`src/rtl/uart_pkg.sv`:
```
// Shared types and constants for the UART receive path.
package uart_pkg;

    typedef enum logic [2:0] {
        IDLE,
        START,
        DATA,
        STOP,
        BREAK
    } uart_state_e;

    localparam int DATA_BITS    = 8;
    localparam int DEF_CLK_FREQ = 50_000_000;
    localparam int DEF_BAUD     = 115_200;

    function automatic int bit_cycles(input int clk_freq, input int baud);
        return clk_freq / baud;
    endfunction

endpackage

```
`src/rtl/uart_rx_byte_if.sv`:
```
// Serial input plus byte-output handshake of the UART receiver.
// valid/ready: a byte transfers on a rising edge where valid && ready; valid is
// held with data stable until then, and ready is ignored while valid is low.
interface uart_rx_byte_if;
    import uart_pkg::*;

    logic                 rx;
    logic [DATA_BITS-1:0] data;
    logic                 valid;
    logic                 ready;
    logic                 frame_err;
    logic                 overrun;
    logic                 busy;

    modport master (
        output rx, ready,
        input  data, valid, frame_err, overrun, busy
    );

    modport slave (
        input  rx, ready,
        output data, valid, frame_err, overrun, busy
    );

endinterface

```
`src/rtl/uart_rx_filter.sv`:
```
// Two-flop synchroniser followed by a 3-sample majority vote on the rx line.
// Everything presets to 1 so reset never looks like a start edge.
module uart_rx_filter (
    input  logic clk_i,
    input  logic rst_ni,
    input  logic rx_i,
    output logic rxf_o,
    output logic fall_o
);

    logic       sync1_q;
    logic       sync2_q;
    logic [2:0] shift_q;
    logic       rxf_prev_q;

    always_ff @(posedge clk_i or negedge rst_ni) begin
        if (!rst_ni) begin
            sync1_q    <= 1'b1;
            sync2_q    <= 1'b1;
            shift_q    <= 3'b111;
            rxf_prev_q <= 1'b1;
        end else begin
            sync1_q    <= rx_i;
            sync2_q    <= sync1_q;
            shift_q    <= {shift_q[1:0], sync2_q};
            rxf_prev_q <= rxf_o;
        end
    end

    assign rxf_o  = (shift_q[0] & shift_q[1]) |
                    (shift_q[0] & shift_q[2]) |
                    (shift_q[1] & shift_q[2]);
    assign fall_o = rxf_prev_q & ~rxf_o;

endmodule

```
`src/rtl/uart_rx_byte.sv`:
```
// 8N1 UART receiver: centre-of-bit sampling, false-start rejection, framing
// error and overrun pulses, byte delivered on a valid/ready handshake.
module uart_rx_byte
    import uart_pkg::*;
#(
    parameter int CLK_FREQ = DEF_CLK_FREQ,
    parameter int BAUD     = DEF_BAUD
) (
    input  logic           clk_i,
    input  logic           rst_ni,
    uart_rx_byte_if.slave  bus,
    output uart_state_e    dbg_state_o
);

    localparam int BIT_CYCLES  = bit_cycles(CLK_FREQ, BAUD);
    localparam int HALF_CYCLES = BIT_CYCLES / 2;
    localparam int CNT_W       = $clog2(BIT_CYCLES);

    localparam logic [CNT_W-1:0] BIT_LAST  = CNT_W'(BIT_CYCLES - 1);
    localparam logic [CNT_W-1:0] HALF_LAST = CNT_W'(HALF_CYCLES - 1);
    localparam logic [2:0]       IDX_LAST  = 3'(DATA_BITS - 1);

    logic rxf;
    logic fall;

    uart_rx_filter u_filter (
        .clk_i  (clk_i),
        .rst_ni (rst_ni),
        .rx_i   (bus.rx),
        .rxf_o  (rxf),
        .fall_o (fall)
    );

    uart_state_e          state_q;
    logic [CNT_W-1:0]     cnt_q;
    logic [2:0]           idx_q;
    logic [DATA_BITS-1:0] shift_q;
    logic [DATA_BITS-1:0] data_q;
    logic                 valid_q;
    logic                 frame_err_q;
    logic                 overrun_q;
    logic                 busy_q;

    always_ff @(posedge clk_i or negedge rst_ni) begin
        if (!rst_ni) begin
            state_q     <= IDLE;
            cnt_q       <= '0;
            idx_q       <= '0;
            shift_q     <= '0;
            data_q      <= '0;
            valid_q     <= 1'b0;
            frame_err_q <= 1'b0;
            overrun_q   <= 1'b0;
            busy_q      <= 1'b0;
        end else begin
            frame_err_q <= 1'b0;
            overrun_q   <= 1'b0;
            cnt_q       <= cnt_q + CNT_W'(1);

            if (valid_q && bus.ready) begin
                valid_q <= 1'b0;
            end

            case (state_q)
                IDLE: begin
                    cnt_q <= '0;
                    if (fall) begin
                        state_q <= START;
                        busy_q  <= 1'b1;
                    end
                end

                START: begin
                    if (cnt_q == HALF_LAST) begin
                        cnt_q <= '0;
                        if (rxf) begin
                            state_q <= IDLE;
                            busy_q  <= 1'b0;
                        end else begin
                            state_q <= DATA;
                            idx_q   <= '0;
                        end
                    end
                end

                DATA: begin
                    if (cnt_q == BIT_LAST) begin
                        cnt_q          <= '0;
                        shift_q[idx_q] <= rxf;
                        idx_q          <= idx_q + 3'd1;
                        if (idx_q == IDX_LAST) begin
                            state_q <= STOP;
                        end
                    end
                end

                STOP: begin
                    // Leave at mid-stop so a back-to-back start edge is not missed.
                    if (cnt_q == BIT_LAST) begin
                        cnt_q <= '0;
                        if (!rxf) begin
                            frame_err_q <= 1'b1;
                            state_q     <= BREAK;
                        end else begin
                            state_q <= IDLE;
                            busy_q  <= 1'b0;
                            if (!valid_q || bus.ready) begin
                                data_q  <= shift_q;
                                valid_q <= 1'b1;
                            end else begin
                                overrun_q <= 1'b1;
                            end
                        end
                    end
                end

                BREAK: begin
                    cnt_q <= '0;
                    if (rxf) begin
                        state_q <= IDLE;
                        busy_q  <= 1'b0;
                    end
                end

                default: begin
                    state_q <= IDLE;
                    busy_q  <= 1'b0;
                end
            endcase
        end
    end

    assign bus.data      = data_q;
    assign bus.valid     = valid_q;
    assign bus.frame_err = frame_err_q;
    assign bus.overrun   = overrun_q;
    assign bus.busy      = busy_q;
    assign dbg_state_o   = state_q;

endmodule

```
`src/flat_wrapper.sv`:
```
// flat-port wrapper written by rule: the top's interface ports become plain ports
module uart_rx_byte_flat import uart_pkg::*;
#(
    parameter int CLK_FREQ = DEF_CLK_FREQ,
    parameter int BAUD     = DEF_BAUD
)
  (clk_i, rst_ni, dbg_state_o, bus_rx, bus_ready, bus_data, bus_valid, bus_frame_err, bus_overrun, bus_busy);
  uart_rx_byte_if bus_i ();
  input  logic clk_i;
  input  logic rst_ni;
  output uart_state_e dbg_state_o;
  input wire logic [$bits(bus_i.rx)-1:0] bus_rx;
  input wire logic [$bits(bus_i.ready)-1:0] bus_ready;
  output wire logic [$bits(bus_i.data)-1:0] bus_data;
  output wire logic [$bits(bus_i.valid)-1:0] bus_valid;
  output wire logic [$bits(bus_i.frame_err)-1:0] bus_frame_err;
  output wire logic [$bits(bus_i.overrun)-1:0] bus_overrun;
  output wire logic [$bits(bus_i.busy)-1:0] bus_busy;
  assign bus_i.rx = bus_rx;
  assign bus_i.ready = bus_ready;
  assign bus_data = bus_i.data;
  assign bus_valid = bus_i.valid;
  assign bus_frame_err = bus_i.frame_err;
  assign bus_overrun = bus_i.overrun;
  assign bus_busy = bus_i.busy;
  uart_rx_byte #(.CLK_FREQ(CLK_FREQ), .BAUD(BAUD)) u_core (.clk_i(clk_i), .rst_ni(rst_ni), .bus(bus_i), .dbg_state_o(dbg_state_o));
endmodule
```
`config.mk`:
```
export PLATFORM = asap7
export DESIGN_NAME = uart_rx_byte_flat
export DESIGN_NICKNAME = d
export VERILOG_FILES = /design/src/rtl/uart_pkg.sv /design/src/rtl/uart_rx_byte_if.sv /design/src/rtl/uart_rx_filter.sv /design/src/rtl/uart_rx_byte.sv /design/src/flat_wrapper.sv
export SDC_FILE = /design/constraint.sdc
export NUM_CORES = 1
export LEC_CHECK = 0
export ABC_AREA = 1
export BUFFER_PORTS_ARGS = -buffer_cell BUFx2_ASAP7_75t_R
export CORE_UTILIZATION = 46
export CORNER = TC
export CTS_BUF_LIST = BUFx8_ASAP7_75t_R
export DETAILED_ROUTE_END_ITERATION = 7
export PLACE_DENSITY = 0.76
export SLEW_MARGIN = 20
export SYNTH_ARGS = -nofsm -noshare
export SYNTH_HDL_FRONTEND = slang
export SYNTH_SLANG_ARGS = --single-unit
```
`constraint.sdc`:
```
# times in ps, capacitances in fF
create_clock -name clk_i -period 520 [get_ports clk_i]
set_input_delay 26 -clock clk_i [delete_from_list [all_inputs] [get_ports clk_i]]
set_output_delay 26 -clock clk_i [all_outputs]
set_load 1 [all_outputs]
```
`asap7_excerpts/config.mk`:
```
# Some lines of asap7/config.mk
# The design's config.mk overrides what is set with ?=.
export DONT_USE_CELLS          = *x1p*_ASAP7* *xp*_ASAP7*
export DONT_USE_CELLS          += SDF* ICG*
export IO_PLACER_H             ?= M4
export IO_PLACER_V             ?= M5
export PLACE_DENSITY ?= 0.60
export MIN_ROUTING_LAYER       ?= M2
export MIN_CLK_ROUTING_LAYER   ?= M4
export MAX_ROUTING_LAYER       ?= M7
```
`asap7_excerpts/tech.lef`:
```
# Some lines of asap7/lef/asap7_tech_1x_201209.lef
LAYER M1
  TYPE ROUTING ;
  DIRECTION VERTICAL ;
  PITCH 0.036 ;
  WIDTH 0.018 ;
END M1
LAYER M2
  TYPE ROUTING ;
  DIRECTION HORIZONTAL ;
  WIDTH 0.018 ;
  PITCH 0.045 0.036 ;
END M2
LAYER M3
  TYPE ROUTING ;
  DIRECTION VERTICAL ;
  PITCH 0.036 ;
  WIDTH 0.018 ;
END M3
LAYER M4
  TYPE ROUTING ;
  DIRECTION HORIZONTAL ;
  PITCH 0.048 ;
  WIDTH 0.024 ;
END M4
LAYER M5
  TYPE ROUTING ;
  DIRECTION VERTICAL ;
  PITCH 0.048 ;
  WIDTH 0.024 ;
END M5
LAYER M6
  TYPE ROUTING ;
  DIRECTION HORIZONTAL ;
  PITCH 0.064 ;
  WIDTH 0.032 ;
END M6
LAYER M7
  TYPE ROUTING ;
  DIRECTION VERTICAL ;
  PITCH 0.064 ;
  WIDTH 0.032 ;
  TYPE ROUTING ;
  DIRECTION VERTICAL ;
END M7
# Some lines of asap7/lef/asap7sc7p5t_28_R_1x_220121a.lef
SITE asap7sc7p5t
  CLASS CORE ;
  SIZE 0.054 BY 0.270 ;
END asap7sc7p5t
```
`asap7_excerpts/setRC.tcl`:
```
# Some lines of asap7/setRC.tcl
# Resistance in kohm and capacitance in fF, per um of wire. Final timing uses extracted values instead.
set_layer_rc -layer M2 -resistance 4.62311E-02 -capacitance 1.84542E-01
set_layer_rc -layer M3 -resistance 3.63251E-02 -capacitance 1.53955E-01
set_layer_rc -layer M4 -resistance 2.03083E-02 -capacitance 1.89434E-01
set_layer_rc -layer M5 -resistance 1.93005E-02 -capacitance 1.71593E-01
set_layer_rc -layer M6 -resistance 1.18619E-02 -capacitance 1.76146E-01
set_layer_rc -layer M7 -resistance 1.25311E-02 -capacitance 1.47030E-01
set_wire_rc -signal -resistance 3.23151E-02 -capacitance 1.73323E-01
set_wire_rc -clock -resistance 5.13971E-02 -capacitance 1.44549E-01
```
`asap7_excerpts/cells.lib`:
```
/* An excerpt, not the whole library; the values are those that the flow read. It holds, for a
   selection of cell families, the type with the most total area after synthesis. It also covers
   part of the worst setup path after layout. Delay tables are given for some arcs of that path, cut
   to the rows and columns near its slews and loads. Where several tables fit an arc's edges, the
   slowest sets its delay; tables that set no delay on this path are left out. Units and nominal
   conditions, the same in each file, are given once. Other cells, attributes and tables are
   omitted. */
/* asap7/lib/NLDM/asap7sc7p5t_AO_RVT_TT_nldm_211120.lib.gz */
library (asap7sc7p5t_AO_RVT_TT_nldm_211120) {
  delay_model : table_lookup;
  capacitive_load_unit (1,ff);
  leakage_power_unit : "1pW";
  time_unit : "1ps";
  voltage_unit : "1V";
  input_threshold_pct_fall : 50;
  input_threshold_pct_rise : 50;
  nom_temperature : 25;
  nom_voltage : 0.7;
  output_threshold_pct_fall : 50;
  output_threshold_pct_rise : 50;
  slew_lower_threshold_pct_fall : 10;
  slew_lower_threshold_pct_rise : 10;
  slew_upper_threshold_pct_fall : 90;
  slew_upper_threshold_pct_rise : 90;
  operating_conditions (PVT_0P7V_25C) {
    process : 1;
    temperature : 25;
    voltage : 0.7;
  }
  cell (AOI21x1_ASAP7_75t_R) {
    area : 0.11664;
    leakage_power () {
      value : 126.959;
    }
    pin (Y) {
      direction : output;
      function : "(!A1 * !B) + (!A2 * !B)";
      max_capacitance : 23.04;
    }
    pin (A1) {
      direction : input;
      capacitance : 1.11252;
      rise_capacitance : 1.09883;
      fall_capacitance : 1.11252;
    }
    pin (A2) {
      direction : input;
      capacitance : 0.963289;
      rise_capacitance : 0.963289;
      fall_capacitance : 0.962465;
    }
    pin (B) {
      direction : input;
      capacitance : 1.13437;
      rise_capacitance : 1.13437;
      fall_capacitance : 1.1324;
    }
  }
}
/* asap7/lib/NLDM/asap7sc7p5t_INVBUF_RVT_TT_nldm_220122.lib.gz */
library (asap7sc7p5t_INVBUF_RVT_TT_nldm_211120) {
  lu_table_template (delay_template_7x7_x1) {
    variable_1 : input_net_transition;
    variable_2 : total_output_net_capacitance;
  }
  cell (INVx1_ASAP7_75t_R) {
    area : 0.04374;
    leakage_power () {
      value : 51.1588;
    }
    pin (Y) {
      direction : output;
      function : "!A";
      max_capacitance : 46.08;
      timing () {
        related_pin : "A";
        timing_sense : negative_unate;
        timing_type : combinational;
        cell_rise (delay_template_7x7_x1) {
          index_1 ("20, 40, 80");
          index_2 ("11.52, 23.04");
          values ( \
            "55.0418, 100.506", \
            "62.513, 107.798", \
            "77.9532, 123.03" \
          );
        }
      }
    }
    pin (A) {
      direction : input;
      capacitance : 0.619928;
      rise_capacitance : 0.619928;
      fall_capacitance : 0.619647;
    }
  }
}
/* asap7/lib/NLDM/asap7sc7p5t_OA_RVT_TT_nldm_211120.lib.gz */
library (asap7sc7p5t_OA_RVT_TT_nldm_211120) {
  lu_table_template (delay_template_7x7_x1) {
    variable_1 : input_net_transition;
    variable_2 : total_output_net_capacitance;
  }
  cell (OAI21x1_ASAP7_75t_R) {
    area : 0.11664;
    leakage_power () {
      value : 140.085;
    }
    pin (Y) {
      direction : output;
      function : "(!A1 * !A2) + (!B)";
      max_capacitance : 46.08;
      timing () {
        related_pin : "A2";
        timing_sense : negative_unate;
        timing_type : combinational;
        cell_rise (delay_template_7x7_x1) {
          index_1 ("20, 40, 80");
          index_2 ("0.72, 1.44");
          values ( \
            "14.1583, 17.2087", \
            "17.7709, 21.4119", \
            "22.9054, 27.3503" \
          );
        }
      }
    }
    pin (A1) {
      direction : input;
      capacitance : 1.1124;
      rise_capacitance : 1.1124;
      fall_capacitance : 1.09705;
    }
    pin (A2) {
      direction : input;
      capacitance : 0.952497;
      rise_capacitance : 0.952497;
      fall_capacitance : 0.952422;
    }
    pin (B) {
      direction : input;
      capacitance : 1.25069;
      rise_capacitance : 1.24855;
      fall_capacitance : 1.25069;
    }
  }
}
/* asap7/lib/NLDM/asap7sc7p5t_SEQ_RVT_TT_nldm_220123.lib */
library (asap7sc7p5t_SEQ_RVT_TT_nldm_220123) {
  lu_table_template (delay_template_7x7) {
    variable_1 : input_net_transition;
    variable_2 : total_output_net_capacitance;
  }
  cell (DFFASRHQNx1_ASAP7_75t_R) {
    area : 0.37908;
    leakage_power () {
      value : 288.555;
    }
    pin (QN) {
      direction : output;
      function : "IQN";
      max_capacitance : 46.08;
      timing () {
        related_pin : "CLK";
        timing_sense : non_unate;
        timing_type : rising_edge;
        cell_fall (delay_template_7x7) {
          index_1 ("10, 20");
          index_2 ("1.44, 2.88");
          values ( \
            "59.8579, 68.9454", \
            "63.2169, 72.3062" \
          );
        }
      }
    }
    pin (CLK) {
      direction : input;
      capacitance : 0.462899;
      rise_capacitance : 0.462899;
      fall_capacitance : 0.461096;
    }
    pin (D) {
      direction : input;
      capacitance : 0.561679;
      rise_capacitance : 0.561679;
      fall_capacitance : 0.558755;
    }
    pin (RESETN) {
      direction : input;
      capacitance : 0.73979;
      rise_capacitance : 0.73979;
      fall_capacitance : 0.737324;
    }
    pin (SETN) {
      direction : input;
      capacitance : 1.07945;
      rise_capacitance : 1.07724;
      fall_capacitance : 1.07945;
    }
    ff (IQN,IQNN) {
      clear : "!SETN";
      clocked_on : "CLK";
      next_state : "!D";
      preset : "!RESETN";
    }
  }
}
/* asap7/lib/NLDM/asap7sc7p5t_SIMPLE_RVT_TT_nldm_211120.lib.gz */
library (asap7sc7p5t_SIMPLE_RVT_TT_nldm_211120) {
  lu_table_template (delay_template_7x7_x1) {
    variable_1 : input_net_transition;
    variable_2 : total_output_net_capacitance;
  }
  cell (AND2x2_ASAP7_75t_R) {
    area : 0.08748;
    pin (Y) {
      direction : output;
      function : "(A * B)";
      max_capacitance : 92.16;
      timing () {
        related_pin : "B";
        timing_sense : positive_unate;
        timing_type : combinational;
        cell_rise (delay_template_7x7_x1) {
          index_1 ("80, 160");
          index_2 ("1.44, 2.88, 5.76");
          values ( \
            "35.9253, 39.6315, 46.0417", \
            "44.7857, 48.6958, 55.1477" \
          );
        }
      }
    }
    pin (A) {
      direction : input;
      capacitance : 0.483326;
      rise_capacitance : 0.483326;
      fall_capacitance : 0.470103;
    }
    pin (B) {
      direction : input;
      capacitance : 0.526322;
      rise_capacitance : 0.526025;
      fall_capacitance : 0.526322;
    }
  }
  cell (MAJx2_ASAP7_75t_R) {
    area : 0.13122;
    pin (Y) {
      direction : output;
      function : "(A * B) + (A * C) + (B * C)";
      max_capacitance : 92.16;
      timing () {
        related_pin : "B";
        timing_sense : positive_unate;
        timing_type : combinational;
        when : "(A * !C)";
        cell_fall (delay_template_7x7_x1) {
          index_1 ("20, 40");
          index_2 ("2.88, 5.76");
          values ( \
            "36.4411, 42.274", \
            "42.7396, 48.5656" \
          );
        }
      }
    }
    pin (A) {
      direction : input;
      capacitance : 0.597618;
      rise_capacitance : 0.597254;
      fall_capacitance : 0.597618;
    }
    pin (B) {
      direction : input;
      capacitance : 1.12771;
      rise_capacitance : 1.11877;
      fall_capacitance : 1.12771;
    }
    pin (C) {
      direction : input;
      capacitance : 0.95901;
      rise_capacitance : 0.95901;
      fall_capacitance : 0.958178;
    }
  }
  cell (NAND2x2_ASAP7_75t_R) {
    area : 0.1458;
    pin (Y) {
      direction : output;
      function : "(!A) + (!B)";
      max_capacitance : 92.16;
      timing () {
        related_pin : "B";
        timing_sense : negative_unate;
        timing_type : combinational;
        cell_fall (delay_template_7x7_x1) {
          index_1 ("10, 20");
          index_2 ("5.76, 11.52");
          values ( \
            "14.6821, 22.9604", \
            "17.8812, 26.0806" \
          );
        }
      }
    }
    pin (A) {
      direction : input;
      capacitance : 1.92205;
      rise_capacitance : 1.92205;
      fall_capacitance : 1.84754;
    }
    pin (B) {
      direction : input;
      capacitance : 2.03952;
      rise_capacitance : 2.03814;
      fall_capacitance : 2.03952;
    }
  }
  cell (NOR2x1_ASAP7_75t_R) {
    area : 0.08748;
    leakage_power () {
      value : 82.0628;
    }
    pin (Y) {
      direction : output;
      function : "(!A * !B)";
      max_capacitance : 46.08;
    }
    pin (A) {
      direction : input;
      capacitance : 1.00136;
      rise_capacitance : 0.963743;
      fall_capacitance : 1.00136;
    }
    pin (B) {
      direction : input;
      capacitance : 1.01718;
      rise_capacitance : 1.01718;
      fall_capacitance : 1.01471;
    }
  }
  cell (OR2x2_ASAP7_75t_R) {
    area : 0.08748;
    pin (Y) {
      direction : output;
      function : "(A) + (B)";
      max_capacitance : 92.16;
      timing () {
        related_pin : "B";
        timing_sense : positive_unate;
        timing_type : combinational;
        cell_fall (delay_template_7x7_x1) {
          index_1 ("40, 80, 160");
          index_2 ("5.76, 11.52");
          values ( \
            "42.4701, 52.54", \
            "51.1951, 61.4608", \
            "63.2255, 73.6393" \
          );
        }
      }
    }
    pin (A) {
      direction : input;
      capacitance : 0.506717;
      rise_capacitance : 0.495458;
      fall_capacitance : 0.506717;
    }
    pin (B) {
      direction : input;
      capacitance : 0.520764;
      rise_capacitance : 0.520764;
      fall_capacitance : 0.519559;
    }
  }
}
```
# Word-level counts from Yosys, hierarchy flattened
# Cells that the tools add are included.
dict set report word_totals {
  register_bits 41
  out_inout_bits 15
  word_cells 88
}
dict set report op_classes {
  addsub 2
  order_cmp 2
  eq_ne 14
  n_mux 36
  bitwise 8
  n_reduce_logical 13
}
# op count
set ops {}
lappend ops {{two-way mux 3 bit} 10}
lappend ops {{case mux 9 bit (3 select lines)} 1}
lappend ops {{two-way mux 9 bit} 2}
lappend ops {{two-way mux 1 bit} 17}
lappend ops {{case mux 3 bit (5 select lines)} 1}
lappend ops {{inequality test 2 x 1 -> 1 bit, second input constant} 6}
lappend ops {{AND reduction 4 bit} 3}
lappend ops {{adder 9 x 1 -> 9 bit, second input constant} 1}
lappend ops {{equality test 9 x 8 -> 1 bit, second input constant} 1}
lappend ops {{equality test 9 bit, second input constant} 1}
lappend ops {{bitwise mux 8 bit} 1}
lappend ops {{equality test 3 x 2 -> 1 bit, second input constant} 2}
lappend ops {{equality test 3 bit, second input constant} 2}
lappend ops {{case mux 3 bit (2 select lines)} 1}
lappend ops {{AND reduction 6 bit} 1}
lappend ops {{case mux 1 bit (5 select lines)} 1}
lappend ops {{AND 1 bit} 4}
lappend ops {{< comparator 3 x 4 -> 1 bit, second input constant} 1}
lappend ops {{OR reduction 2 bit} 2}
lappend ops {{adder 3 x 1 -> 3 bit, second input constant} 1}
lappend ops {{demux 1 bit (select 3 bit)} 1}
lappend ops {{equality test 3 x 1 -> 1 bit, second input constant} 1}
lappend ops {{>= comparator 3 x 1 -> 1 bit, second input constant} 1}
lappend ops {{logical NOT 3 bit} 1}
lappend ops {{other kinds (9)} 12}

# Logic depth before layout (Yosys ltp)
dict set report depth {
  ltp_word 7
  ltp_mapped 8
  mapped_depth_nobuf 8
}

# Modules after synthesis
# From an unflattened synthesis, not the netlist that was laid out.
dict set report hier_totals {
  hier_cells 262
  hier_area_um2 36.683
}
# module instances cells_each area_each_um2
set by_module_without_submodules {}
lappend by_module_without_submodules {uart_rx_byte 1 247 33.738}
lappend by_module_without_submodules {uart_rx_filter 1 15 2.945}

# Least setup slack after synthesis
# OpenSTA, ideal clock, no wires.
dict set report synth_path {
  path_kind {register to register}
  start {register u_core.cnt_q[3]}
  end {register u_core.data_q[0], in the netlist u_core.bus.data[0]}
  setup_time_ps 26.9
  t_arrival_ps 233.4
  required_time_ps 493.1
  setup_slack_ps 259.7
  path_stages_with_launch 9
  path_buffers 1
  synth_period_minus_slack_ps 260.3
  cell_sequence {DFFASRHQNx1 NAND2x2 NOR2x1 INVx3 NOR2x2 NAND2x2 BUFx4f OAI21x1 OAI21x1}
}
dict set report synth_between {
  elab_chain_cells 2
}
# item line_no
set synth_lines {}
lappend synth_lines {{start: declaration} uart_rx_byte.sv:35} ;# logic [CNT_W-1:0] cnt_q;
lappend synth_lines {{start signal: assignment} uart_rx_byte.sv:58} ;# cnt_q <= cnt_q + CNT_W'(1);
lappend synth_lines {{equality test 9 bit} uart_rx_byte.sv:99} ;# if (cnt_q == BIT_LAST) begin
lappend synth_lines {{AND reduction 4 bit (no source line)} n/a}
lappend synth_lines {{end signal: assignment} uart_rx_byte.sv:108} ;# data_q <= shift_q;
lappend synth_lines {{end: declaration} uart_rx_byte.sv:38} ;# logic [DATA_BITS-1:0] data_q;
# No other way between the ends.
# A chain may end at the register's enable or synchronous reset.

# Worst setup path after layout
dict set report layout_path {
  start {register u_core.u_filter.shift_q[1]}
  end {register u_core.data_q[2], in the netlist u_core.bus.data[2]}
}
dict set report layout_between {
  elab_chain_cells 4
  elab_cells_between_ends 5
}
# item line_no
set layout_lines {}
lappend layout_lines {{start: declaration} uart_rx_filter.sv:13} ;# logic [2:0] shift_q;
lappend layout_lines {{start signal: assignment} uart_rx_filter.sv:25} ;# shift_q <= {shift_q[1:0], sync2_q};
lappend layout_lines {{AND 1 bit} uart_rx_filter.sv:30} ;# assign rxf_o = (shift_q[0] & shift_q[1]) |
lappend layout_lines {{bitwise OR 1 bit} uart_rx_filter.sv:30}
lappend layout_lines {{bitwise OR 1 bit (*)} uart_rx_filter.sv:31} ;# (shift_q[0] & shift_q[2]) |
lappend layout_lines {{AND reduction 4 bit (no source line) (*)} n/a}
# Every way passes the cells marked *; elsewhere a longest branch is shown, timed or not.

# The excerpt's cells in the synthesized netlist
# cell_type count total_area_um2
set synth_cells_by_type {}
lappend synth_cells_by_type {DFFASRHQNx1 41 15.542}
lappend synth_cells_by_type {OAI21x1 28 3.266}
lappend synth_cells_by_type {NOR2x1 30 2.624}
lappend synth_cells_by_type {INVx1 56 2.449}
lappend synth_cells_by_type {AOI21x1 13 1.516}
lappend synth_cells_by_type {AND2x2 9 0.787}
lappend synth_cells_by_type {NAND2x2 4 0.583}
lappend synth_cells_by_type {MAJx2 1 0.131}
lappend synth_cells_by_type {OR2x2 1 0.087}
lappend synth_cells_by_type {{other types (21)} 77 9.871}
lappend synth_cells_by_type {total 260 36.858}

# Worst setup path after layout, arc by arc
# With extracted wires. A load is pins plus wire; the timer also models wire resistance, so a delay can differ from the table's value at that load.
dict set report layout_path_start {
  path_kind {register to register}
  launch_clock_arrival_ps 46.7
}
# cell_type pins edge_in_out input_wire_delay_ps input_slew_ps fanout load_cap_fF arc_delay_ps t_out_ps
set layout_path_arcs {}
lappend layout_path_arcs {DFFASRHQNx1 CLK->QN rise->fall 0.0 15.3 2 2.02 65.2 111.9}
lappend layout_path_arcs {MAJx2 B->Y fall->fall 0.2 32.6 6 4.94 44.3 156.4}
lappend layout_path_arcs {INVx1 A->Y fall->rise 0.6 25.4 11 13.06 61.9 218.9}
lappend layout_path_arcs {AND2x2 B->Y rise->rise 2.1 123.7 1 2.05 42.4 263.3}
lappend layout_path_arcs {NAND2x2 B->Y rise->fall 0.1 17.4 11 11.37 24.3 287.7}
lappend layout_path_arcs {OR2x2 B->Y fall->fall 0.8 42.9 8 8.63 47.7 336.2}
lappend layout_path_arcs {OAI21x1 A2->Y fall->rise 0.9 38.4 1 0.74 17.6 354.7}
dict set report layout_path_end {
  t_arrival_ps 354.8
  required_time_ps 549.3
  setup_slack_ps 194.5
}

==> run metrics <==
TritonCTS clock tree=built; Max-Cap Viols=0; DP Area=41.1 sq um; Sw Ratio=0.443; dpl ws=190 ps; CP required=549 ps; Overall Power=0.000302 W; setup ws final=195 ps; Tmin final=325 ps; Int Pwr=0.000168 W; die area=120 sq um; remaining global-route overflow=0; Clk pin slew, worst setup/hold paths=17 ps; TNS Setup=0 ps; Hold/Removal Path Class=input port to async pin; Final Hold Fails=0; data arrival time of the critical path=355 ps; sequential power share=0.308; area delta synth->final=15.4%; Num CTS Buffers=5; Root Buffer=BUFx8; register bit count reported by yosys=41; Synth cell types=30; PwrDens=7090 mW/mm^2; fin. max-slew vios=0; Gate Count Post-Synth=260; filler instances=400; Detailed Place HPWL=425 um; vias in the first global route=2086; final WL=531 um; status=completed; most common cell after layout, fill and taps aside=INVx1; CP startpoint kind=flip-flop; Design Area, Final=42.5 sq um; fmax=3070 MHz; clock sinks=41; Least-Margin Pin Slew=193 ps; Logic pwr share=0.435; Ant. Diodes=0; ANT nets after route=0; # port buffers=18; Setup crit start=u_core.u_filter.shift_q[1]; Yosys warnings=1; Die W=11.0 um; Vias/cell=5.49; Min Hold Slack=8.40 ps; row count=32; Crit Path Max Fanout=11; TritonRoute pass-1 iters=4; max_slew headroom=0.396; RSZ-0062 raised after global routing=no; VDD IR max=2830 uV; CTS Buffer Depth=2; setup violators final=0; starting DRC count in detailed routing=48; leakage=27.0 nW; Final nets=327; skew final=2.35 ps; number of remaining DRC errors=0; number of H-tree levels=2; worst skew pair latency=48 ps; cts repair resizes=0; CP endpoint kind=flip-flop; Crit Path Class=flip-flop to flip-flop; Syn Area/Cell=0.142 sq um; first-pass GRT wire length=946 um; Switch Pwr=0.000134 W; wire per inst=1.37 um; sequential-to-total area share from yosys stat=0.422; top-level port count=19; global-route usage over all layers=0.0595; Final GP Congestion=0.546; mapped cell area=36.9 sq um; largest net degree at the start of global routing=42; share of layout cells above drive strength 1=0.222; core box area=77.0 sq um; initial core utilization=0.479; commonest non-fill, non-tap cells in the layout=INVx1, DFFASRHQNx1, TIEHIx1; total number of vias=2129; Clk network pwr share=0.256; reg-to-reg startpoint=u_core.u_filter.shift_q[1]; Post-CTS Setup Inserts=0; fin crit share=0.626; Die Span Y=11.0 um
==> stage by stage <==
step           instances  utilization
4_1_cts              388        0.553
5_1_grt              388        0.553
3_5_place_dp         378        0.534
6_report             388        0.553
3_3_place_gp         378        0.534
2_1_floorplan        300            -
==> critical path: stages, from the launching register on <==
cell and delay [ps]:
DFFASRHQNx1 65, MAJx2 44, INVx1 62, AND2x2 42, NAND2x2 24, OR2x2 48
OAI21x1 18
==> cells by family after synthesis <==
group           after synthesis  synth area share
fa+ha+maj                     1           0.00356
compound gates               46             0.142
xor+xnor                      7            0.0305
buf+inv                      65            0.0938
flops                        41             0.422
simple gates                 99             0.307
other cells                   1           0.00119
==> area by class of cell <==
type / count / area, sq um / area share
multi-input cells: 153 / 17.8 / 0.419
clock inverters: 1 / 0.0583 / 0.00137
inverters: 61 / 2.78 / 0.0655
tie cells: 41 / 1.79 / 0.0422
flip-flops and latches: 41 / 15.5 / 0.365
repair buffers: 20 / 1.46 / 0.0343
clock buffers: 7 / 1.22 / 0.0288
well taps: 64 / 1.87 / 0.0439
==> power groups by stage <==
stage                     registers (W)  logic (W)  clock network, W
final                         0.0000931   0.000131         0.0000774
after global placement        0.0000944   0.000131                 0
after floorplan               0.0000935   0.000124                 0
after detailed placement      0.0000948   0.000132                 0
after CTS                     0.0000931   0.000133         0.0000784
after global routing          0.0000938   0.000139         0.0000811
==> flip-flops by register name, indices dropped and copies added (netlist names) <==
name                        cells
u_core.bus.overrun              1
u_core.dbg_state_o              3
u_core.shift_q                  8
u_core.bus.busy                 1
u_core.cnt_q                    9
u_core.u_filter.shift_q         3
u_core.u_filter.sync2_q         1
u_core.u_filter.rxf_prev_q      1
u_core.idx_q                    3
u_core.bus.data                 8
u_core.bus.frame_err            1
u_core.bus.valid                1
u_core.u_filter.sync1_q         1
==> final timing paths <==
path                                            to  slack (ps)  depth (start not counted)
min reg2reg                u_core.u_filter.sync2_q          47                          1
min                             u_core.bus.data[4]           8                          1
max in group asynchronous  u_core.u_filter.sync1_q         422                          1
max reg2reg                     u_core.bus.data[2]         195                          6
max                             u_core.bus.data[2]         195                          6
min in group clk_i         u_core.u_filter.sync1_q          13                          3
==> synth_stat cells <==
library cell / instances / area [sq um]
TIEHIx1: 1 / 0.0437
AND3x2: 1 / 0.102
OAI21x1: 28 / 3.27
DFFASRHQNx1: 41 / 15.5
MAJx2: 1 / 0.131
AND2x2: 9 / 0.787
OR2x6: 1 / 0.175
BUFx6f: 2 / 0.292
NOR2x1: 30 / 2.62
OR2x2: 1 / 0.0875
NAND2x1: 15 / 1.31
NAND2x2: 4 / 0.583
INVx2: 3 / 0.175
AO21x1: 4 / 0.350
AOI21x1: 13 / 1.52
AND4x2: 1 / 0.117
INVx4: 1 / 0.0875
NAND3x1: 8 / 1.28
AND4x1: 1 / 0.102
NOR3x1: 11 / 1.76
XOR2x2: 7 / 1.12
INVx1: 56 / 2.45
INVx3: 1 / 0.0729
BUFx12f: 1 / 0.262
NAND3x2: 1 / 0.292
NOR2x2: 12 / 1.75
OR3x1: 1 / 0.0875
AND3x1: 3 / 0.262
OA21x2: 1 / 0.102
BUFx4f: 1 / 0.117
==> routing by layer <==
layer	GRT usage	vias to the layer above	wire (um)
M7	0	-	0
M2	0.133	1174	209
M3	0.124	69	279
M5	0.0159	0	9
M6	0	0	0
M4	0.0160	13	33
M1	-	873	-
==> timing repair <==
action / in CTS / in global routing
hold buffers: 2 / 0
setup endpoints to repair: 0 / 0
hold endpoints to repair: 1 / 0
Power figures use the tool's default switching activity.
